==> src/rtl/mux7_rr_arbiter.sv <==
// -----------------------------------------------------------------------------
// mux7_rr_arbiter
//
// Round-robin arbiter that owns the select of a shared 7:1 one-bit mux.
// One of seven requesters is granted at a time. The mux select follows the
// grant. When no grant is active, the select parks on the unused code 7,
// which gives a 0 output.
//
// A single grant lasts at most MAX_HOLD consecutive cycles. After that it is
// offered to the other requesters in rotating order, so no requester starves.
//
// Parameters
//   MAX_HOLD : maximum consecutive cycles of one grant (1..256)
//
// Ports
//   clk   : rising-edge clock
//   rst_n : asynchronous active-low reset
//   Req   : request vector, Req[i] asks for mux input i
//   Gnt   : one-hot grant (registered), zero when idle
//   Sel   : mux select (registered), index of the granted input or 3'b111
//   Busy  : registered, high while any grant is active
// -----------------------------------------------------------------------------
module mux7_rr_arbiter #(
    parameter int MAX_HOLD = 8
) (
    input  logic       clk,
    input  logic       rst_n,
    input  logic [6:0] Req,
    output logic [6:0] Gnt,
    output logic [2:0] Sel,
    output logic       Busy
);

    localparam int HW = (MAX_HOLD > 1) ? $clog2(MAX_HOLD) : 1;
    localparam logic [HW-1:0] HOLD_LAST = HW'(MAX_HOLD - 1);
    localparam logic [2:0]    SEL_IDLE  = 3'b111;

    typedef enum logic {
        S_IDLE  = 1'b0,
        S_GRANT = 1'b1
    } state_t;

    state_t        r_state;
    logic [HW-1:0] r_hold_cnt;
    logic [2:0]    r_ptr;

    // Current owner status. Gnt is zero in IDLE, so the reduction below is
    // safe in both states and avoids indexing Req with the parked select.
    logic       w_owner_req;
    logic       w_hold_done;
    logic       w_release;
    logic [2:0] w_next_ptr;

    assign w_owner_req = |(Req & Gnt);
    assign w_hold_done = (r_hold_cnt == HOLD_LAST);
    assign w_release   = (r_state == S_GRANT) && (!w_owner_req || w_hold_done);
    assign w_next_ptr  = (Sel == 3'd6) ? 3'd0 : Sel + 3'd1;

    // Search inputs. In IDLE the search starts at the stored pointer over all
    // requests. On release it starts just past the owner, and the owner is
    // masked out so another requester gets the grant first.
    logic [6:0] w_search_req;
    logic [2:0] w_search_base;

    assign w_search_req  = (r_state == S_GRANT) ? (Req & ~Gnt) : Req;
    assign w_search_base = (r_state == S_GRANT) ? w_next_ptr : r_ptr;

    // Rotate the request vector so that slot 0 corresponds to the base
    // index. Each slot also carries the original index it came from.
    logic [2:0] w_rot_idx [7];
    logic [6:0] w_rot_req;

    genvar gi;
    generate
        for (gi = 0; gi < 7; gi++) begin : g_rot
            logic [3:0] w_sum;
            assign w_sum          = {1'b0, w_search_base} + 4'(gi);
            assign w_rot_idx[gi]  = (w_sum >= 4'd7) ? 3'(w_sum - 4'd7) : w_sum[2:0];
            assign w_rot_req[gi]  = w_search_req[w_rot_idx[gi]];
        end
    endgenerate

    // Pick the first asserted slot in rotated order. The loop scans downward
    // so that the lowest slot, which is closest to the base, is assigned last
    // and therefore wins.
    logic       w_found;
    logic [2:0] w_win;
    logic [6:0] w_win_onehot;

    always_comb begin
        w_found = 1'b0;
        w_win   = SEL_IDLE;
        for (int i = 6; i >= 0; i--) begin
            if (w_rot_req[i]) begin
                w_found = 1'b1;
                w_win   = w_rot_idx[i];
            end
        end
    end

    assign w_win_onehot = 7'(1) << w_win;

    // Arbitration FSM with registered outputs.
    always_ff @(posedge clk or negedge rst_n) begin
        if (!rst_n) begin
            r_state    <= S_IDLE;
            r_hold_cnt <= '0;
            r_ptr      <= 3'd0;
            Gnt        <= 7'd0;
            Sel        <= SEL_IDLE;
            Busy       <= 1'b0;
        end else begin
            if (r_state == S_IDLE) begin
                if (w_found) begin
                    r_state    <= S_GRANT;
                    r_hold_cnt <= '0;
                    Gnt        <= w_win_onehot;
                    Sel        <= w_win;
                    Busy       <= 1'b1;
                end
            end else begin
                if (!w_release) begin
                    r_hold_cnt <= r_hold_cnt + 1'b1;
                end else begin
                    r_ptr <= w_next_ptr;
                    if (w_found) begin
                        // Handoff on the same edge: the grants never overlap
                        // and there is no idle cycle between them.
                        r_hold_cnt <= '0;
                        Gnt        <= w_win_onehot;
                        Sel        <= w_win;
                    end else if (w_owner_req) begin
                        // Timeout with no competitor: the owner keeps the
                        // grant and its hold window restarts.
                        r_hold_cnt <= '0;
                    end else begin
                        r_state    <= S_IDLE;
                        r_hold_cnt <= '0;
                        Gnt        <= 7'd0;
                        Sel        <= SEL_IDLE;
                        Busy       <= 1'b0;
                    end
                end
            end
        end
    end

endmodule
==> config.mk <==
export PLATFORM = asap7
export DESIGN_NAME = mux7_rr_arbiter
export DESIGN_NICKNAME = d
export VERILOG_FILES = /design/src/rtl/mux7_rr_arbiter.sv
export SDC_FILE = /design/constraint.sdc
export NUM_CORES = 1
export LEC_CHECK = 0
export BUFFER_PORTS_ARGS = -buffer_cell BUFx2_ASAP7_75t_R
export CAP_MARGIN = 10
export CELL_PAD_IN_SITES_DETAIL_PLACEMENT = 1
export CELL_PAD_IN_SITES_GLOBAL_PLACEMENT = 1
export CORE_UTILIZATION = 49
export CORNER = TC
export CTS_BUF_LIST = BUFx8_ASAP7_75t_R
export CTS_CLUSTER_DIAMETER = 40
export DETAILED_ROUTE_END_ITERATION = 10
export PLACE_DENSITY = 0.83
export SLEW_MARGIN = 20
export SYNTH_ARGS = -nofsm -noshare
export SYNTH_HDL_FRONTEND = slang
export SYNTH_SLANG_ARGS = --single-unit
==> constraint.sdc <==
# times in ps, capacitances in fF
create_clock -name clk -period 610 [get_ports clk]
set_input_delay 61 -clock clk [delete_from_list [all_inputs] [get_ports clk]]
set_output_delay 61 -clock clk [all_outputs]
set_load 2 [all_outputs]
### After elaboration in Yosys (flattened, before gate mapping)

Cells that the tools add are included.

* add/sub/neg operators: 15
* order comparisons: 14
* equal/unequal tests: 5
* shifts and indexed selects: 1
* multiplexer cells: 61
* bitwise operators: 3
* reduce and logical (&&, ||, !) cells: 8

Operators by type and width (count)
* 2-to-1 mux 3 bit: 24
* 2-to-1 mux 7 bit: 6
* < comparator 3 x 4 -> 1 bit, second input constant: 7
* greater-or-equal comparator 4 x 3 -> 1 bit, second input constant: 6
* 2-to-1 mux 1 bit: 24
* binary-select mux 1 bit (select 3 bit): 7
* subtractor 3 bit, second input constant: 7
* AND 7 bit: 2
* adder 3 x 3 -> 4 bit, second input constant: 3
* adder 3 x 2 -> 4 bit, second input constant: 2
* inverter 7 bit: 1
* OR reduction 7 bit: 1
* << shifter 1 x 3 -> 7 bit, first input constant: 1
* adder 3 x 1 -> 3 bit, second input constant: 2
* == test 3 bit, second input constant: 2
* adder 3 x 1 -> 4 bit, second input constant: 1
* AND reduction 4 bit: 1
* greater-or-equal comparator 3 bit, second input constant: 1
* != test 3 x 2 -> 1 bit, second input constant: 1
* AND reduction 3 bit: 1
* != test 2 x 1 -> 1 bit, second input constant: 1
* != test 2 bit, second input constant: 1
* AND reduction 2 bit: 1
* nonzero test 2 bit: 1
* 3 further kinds: 3

* register bits: 18
* input port bits: 9
* output and inout port bits: 11
* logic and storage cells: 113

### Depth between registers and ports, before layout

* depth in word-level cells: 19
* depth in mapped cells: 16

### Worst setup path after synthesis

OpenSTA, ideal clock, no wires.

* kind: register to register
* from: register Sel[0]
* to: register Sel[1]
* setup time: 18.8 ps
* arrival: 421.0 ps
* setup slack: 170.2 ps
* cell stages (with the launch flop): 15
* path buffers: 3
* path through: DFFASRHQNx1 > INVx2 > AO21x2 > OAI21x1 > BUFx6f > OR4x1 > OA211x2 > NAND2x2 > NOR2x1 > AND4x1 > BUFx3 > AO21x2 > BUFx6f > NAND2x1 > OA21x2

* cells in the longest elaborated chain, start to end: 18
* elaborated cells on any way between the ends: 66
* classes of those cells: add/sub: 14; order compare: 7; eq/ne: 2; mux: 41; reduce/logical: 2

Ends and longest elaborated chain
* from (decl): RTL line 30 `output logic [2:0] Sel,`
* from (signal assigned): RTL line 118 `Sel <= w_win;`
* from (signal assigned): RTL line 131 `Sel <= w_win;`
* adder 3 x 1 -> 3 bit / == test 3 bit (equally long branches): RTL line 57 `assign w_next_ptr = (Sel == 3'd6) ? 3'd0 : Sel + 3'd1;`
* 2-to-1 mux 3 bit *: RTL line 57
* 2-to-1 mux 3 bit *: RTL line 66 `assign w_search_base = (r_state == S_GRANT) ? w_next_ptr : r_ptr;`
* adder 3 x 3 -> 4 bit: RTL line 77 `assign w_sum = {1'b0, w_search_base} + 4'(gi);`
* greater-or-equal comparator 4 x 3 -> 1 bit / subtractor 3 bit (equally long branches): RTL line 78 `assign w_rot_idx[gi] = (w_sum >= 4'd7) ? 3'(w_sum - 4'd7) : w_sum[2:0];`
* 2-to-1 mux 3 bit: RTL line 78
* binary-select mux 1 bit (select 3 bit): RTL line 79 `assign w_rot_req[gi] = w_search_req[w_rot_idx[gi]];`
* 2-to-1 mux 1 bit (implied by the code): RTL line 79
* 2-to-1 mux 3 bit / 2-to-1 mux 1 bit (equally long branches) (7 in a row): RTL line 94 `if (w_rot_req[i]) begin`
* 2-to-1 mux 3 bit: RTL line 126 `if (w_found) begin`
* 2-to-1 mux 3 bit: RTL line 122 `if (!w_release) begin`
* 2-to-1 mux 3 bit: RTL line 113 `if (r_state == S_IDLE) begin`

Mark *: on every way between the ends. The rest lies on a longest branch, timed or not. The select of a mux whose other input is x is not followed.
A chain may end at the register's enable or synchronous reset.

### Final worst setup path

* from: register r_state
* to: register Gnt[0]

* cells in the longest elaborated chain, start to end: 17
* elaborated cells on any way between the ends: 67
* classes of those cells: add/sub: 13; order compare: 7; eq/ne: 2; shift: 1; mux: 41; reduce/logical: 3

Ends and longest elaborated chain
* from (decl): RTL line 43 `state_t r_state;`
* from (signal assigned): RTL line 106 `r_state <= S_IDLE;`
* from (signal assigned): RTL line 115 `r_state <= S_GRANT;`
* from (signal assigned): RTL line 137 `r_state <= S_IDLE;`
* 2-to-1 mux 3 bit: RTL line 66
* adder 3 x 3 -> 4 bit: RTL line 77
* greater-or-equal comparator 4 x 3 -> 1 bit / subtractor 3 bit (equally long branches): RTL line 78
* 2-to-1 mux 3 bit: RTL line 78
* binary-select mux 1 bit (select 3 bit): RTL line 79
* 2-to-1 mux 1 bit (implied by the code): RTL line 79
* 2-to-1 mux 3 bit (7 in a row): RTL line 94
* << shifter 1 x 3 -> 7 bit: RTL line 101 `assign w_win_onehot = 7'(1) << w_win;`
* 2-to-1 mux 7 bit: RTL line 126
* 2-to-1 mux 7 bit: RTL line 122
* 2-to-1 mux 7 bit: RTL line 113
* to (signal assigned): RTL line 117 `Gnt <= w_win_onehot;`
* to (signal assigned): RTL line 130 `Gnt <= w_win_onehot;`
* to (decl): RTL line 29 `output logic [6:0] Gnt,`

Parallel ways exist; a longest one is shown, timed or not. The select of a mux whose other input is x is not followed.

==> results by group <==
Run status
  • Status: completed

STA
  • Final TNS setup: 0 ps
  • Fmax: 1882 MHz
  • RSZ-0062 raised after global routing: no
  • Hold_ws: 25.34 ps
  • Final Hold Vio Count: 0
  • Min Tclk post-route: 531.4 ps
  • Worst Tran Pin Value: 118.2 ps
  • Setup Skew: 1.593 ps
  • Final setup viols: 0
  • Final Cycle Share: 87.11%
  • Min setup slack post-route: 78.62 ps
  • Final Max Tran Viols: 0
  • Slew Limit Headroom: 63.06%

Drt
  • Drt drc: 0
  • Initial DRC Count: 46
  • Vias per inst: 7.646
  • WL/cell: 2.211 um
  • Post-route antenna net violation count: 0
  • Pre-antenna DRT Iters: 4
  • WL final: 774 um
  • Vias: 2,676

Place
  • Worst slack, placed: 80.92 ps
  • RD Place Congestion: 0.5845
  • Post-DP HPWL: 623.4 um
  • IO Port Bufs: 19

Synthesis
  • Post-synthesis sequential area ratio: 21.07%
  • Avg Cell Area, Syn: 0.1222 um^2
  • Flops & latches, synth: 18
  • Syn Inst Count: 265
  • Post-Synthesis Cell Area: 32.38 um^2
  • YS warnings: 1
  • Distinct cells, synth: 41

CTS
  • Root Driver: BUFx8
  • Post-CTS Repair Setup Buffers: 0
  • Clock Path Buffers: 2
  • # resized after CTS: 0
  • CTS H-tree depth: 1
  • CTS tree: built
  • CTS Buf Count: 3
  • Clk Latency, worst-skew pair: 44 ps
  • Worst-path clk slew: 14 ps
  • TritonCTS Sinks: 18
  • Hold buffers post-CTS: 0

Critical path
  • Critical Path RT: 636 ps
  • Crit path max fanout: 16
  • Critical Setup Path Class: flip-flop to flip-flop
  • CP Capture Type: flip-flop
  • CP arrival: 558 ps
  • Startpoint types: flip-flop

GRT
  • Tot GR Track Use: 9.617%
  • First-pass GRT wire length: 1251 um
  • Vias in the first global route: 2,516
  • Largest net degree at the start of global routing: 25
  • Global route overflow: 0

Floorplan
  • # IOs: 20
  • Core Area: 63.42 um^2
  • Standard-cell row count: 29
  • Die Y: 10.13 um
  • DIE WIDTH: 10.13 um
  • Initial Util: 51.06%
  • DIE AREA: 102.6 um^2

Finish
  • Fraction of layout cells with a size suffix above 1: 35.27%
  • Final core occ: 56.02%
  • Commonest cells after routing, fill and taps aside: 27 x AO21x1, 23 x OA21x2, 19 x BUFx2, 18 x DFFASRHQNx1, 18 x TIEHIx1
  • Commonest non-fill, non-tap cell in the layout: AO21x1
  • Nets: 302
  • ANT cells: 0
  • P&R area growth vs syn: 9.726%

Worst hold path
  • Worst Hold Class: input port to async pin

Job
  • Max-capacitance violation count: 0
[cell type report]
type                    instances  area [um^2]
well taps                      58        1.691
flip-flops and latches         18        6.823
repair buffers                 21        1.560
clock buffers                   4       0.6998
fillers                       506        27.89
tie cells                      18       0.7873
inverters                      19       0.9185
multi-input cells             212        23.05
[state kept, by name, summed over array words and instances (netlist names)]
register / flops
r_ptr: 3
r_hold_cnt: 3
Sel: 3
Gnt: 7
r_state: 1
Busy: 1
[path summary, 6_finish.rpt]
kind | start | endpoint | slack (ps) | cells after the start
setup / recovery | r_state | Gnt[0] | 79 | 11
hold / removal | rst_n | r_hold_cnt[1] | 25 | 1
setup reg to reg | r_state | Gnt[0] | 79 | 11
hold reg to reg | r_hold_cnt[2] | r_hold_cnt[2] | 60 | 1
max in group asynchronous | rst_n | Sel[1] | 539 | 1
min in group clk | r_hold_cnt[2] | r_hold_cnt[2] | 60 | 1
[stage by stage]
| stage | instance area, um^2 | cells |
|---|---|---|
| 3_5_place_dp | 34.83 | 346 |
| 2_1_floorplan | 33.13 | 282 |
| 3_3_place_gp | 34.83 | 346 |
| 6_report | 35.53 | 350 |
| 4_1_cts | 35.53 | 350 |
| 5_1_grt | 35.53 | 350 |
[layer usage]
layer | wire (um) | vias up | global-route usage [%]
M3 | 406 | 160 | 20.72
M1 | - | 1031 | -
M6 | 0 | 0 | 0
M2 | 284 | 1469 | 22.31
M7 | 0 | - | 0
M4 | 71 | 16 | 1.541
M5 | 12 | 0 | 1.564
[cells in the mapped netlist (all sizes together)]
cell       count  share of area [%]
NAND3          1               0.50
NOR3           2               0.99
AOI21          5                1.8
AO222          1               0.54
AO31           1               0.72
OR2            7                1.9
AND4           7                2.2
OR4            4                1.3
TIEHI          1               0.14
AO221          3                1.4
AOI22          4                1.8
NOR2          10                2.7
AND3          16                4.7
OAI21         12                4.3
AO32          13                4.7
AO211          2                1.4
AO22           4                1.6
AOI211         2                1.1
BUF           15                4.8
INV           19                2.8
OA31           1               0.68
NAND2         18                5.4
OR3            9                2.4
DFFASRHQN     18                 21
AND5           1               0.36
AOI221         4                2.5
AO21          29                7.9
XNOR2          4                2.0
OA211         11                4.0
OA21          23                7.2
AND2          18                5.0
[worst max-delay path: stages (launching register included)]
cell,delay [ps]
DFFASRHQNx1,93
NAND2x2,43
OAI21x1,49
BUFx3,46
OR4x1,45
OA211x2,47
NAND2x2,20
NOR2x1,17
AND4x1,38
AO21x2,51
NOR2x1,30
AO32x1,29
[logic make-up (layout without fill, tap and decap cells)]
logic type / after synthesis / after routing / synth area share [%]
buffers and inverters: 34 / 44 / 7.609
other: 1 / 18 / 0.1351
xor gates and xnor gates: 4 / 4 / 1.981
AOI/OAI and AO/OA: 115 / 115 / 41.69
and+or+nand+nor: 93 / 93 / 27.51
DFF: 18 / 18 / 21.07
Power is not shown: default switching activity piles up to over one toggle a cycle in this logic, so the estimate is an artifact.
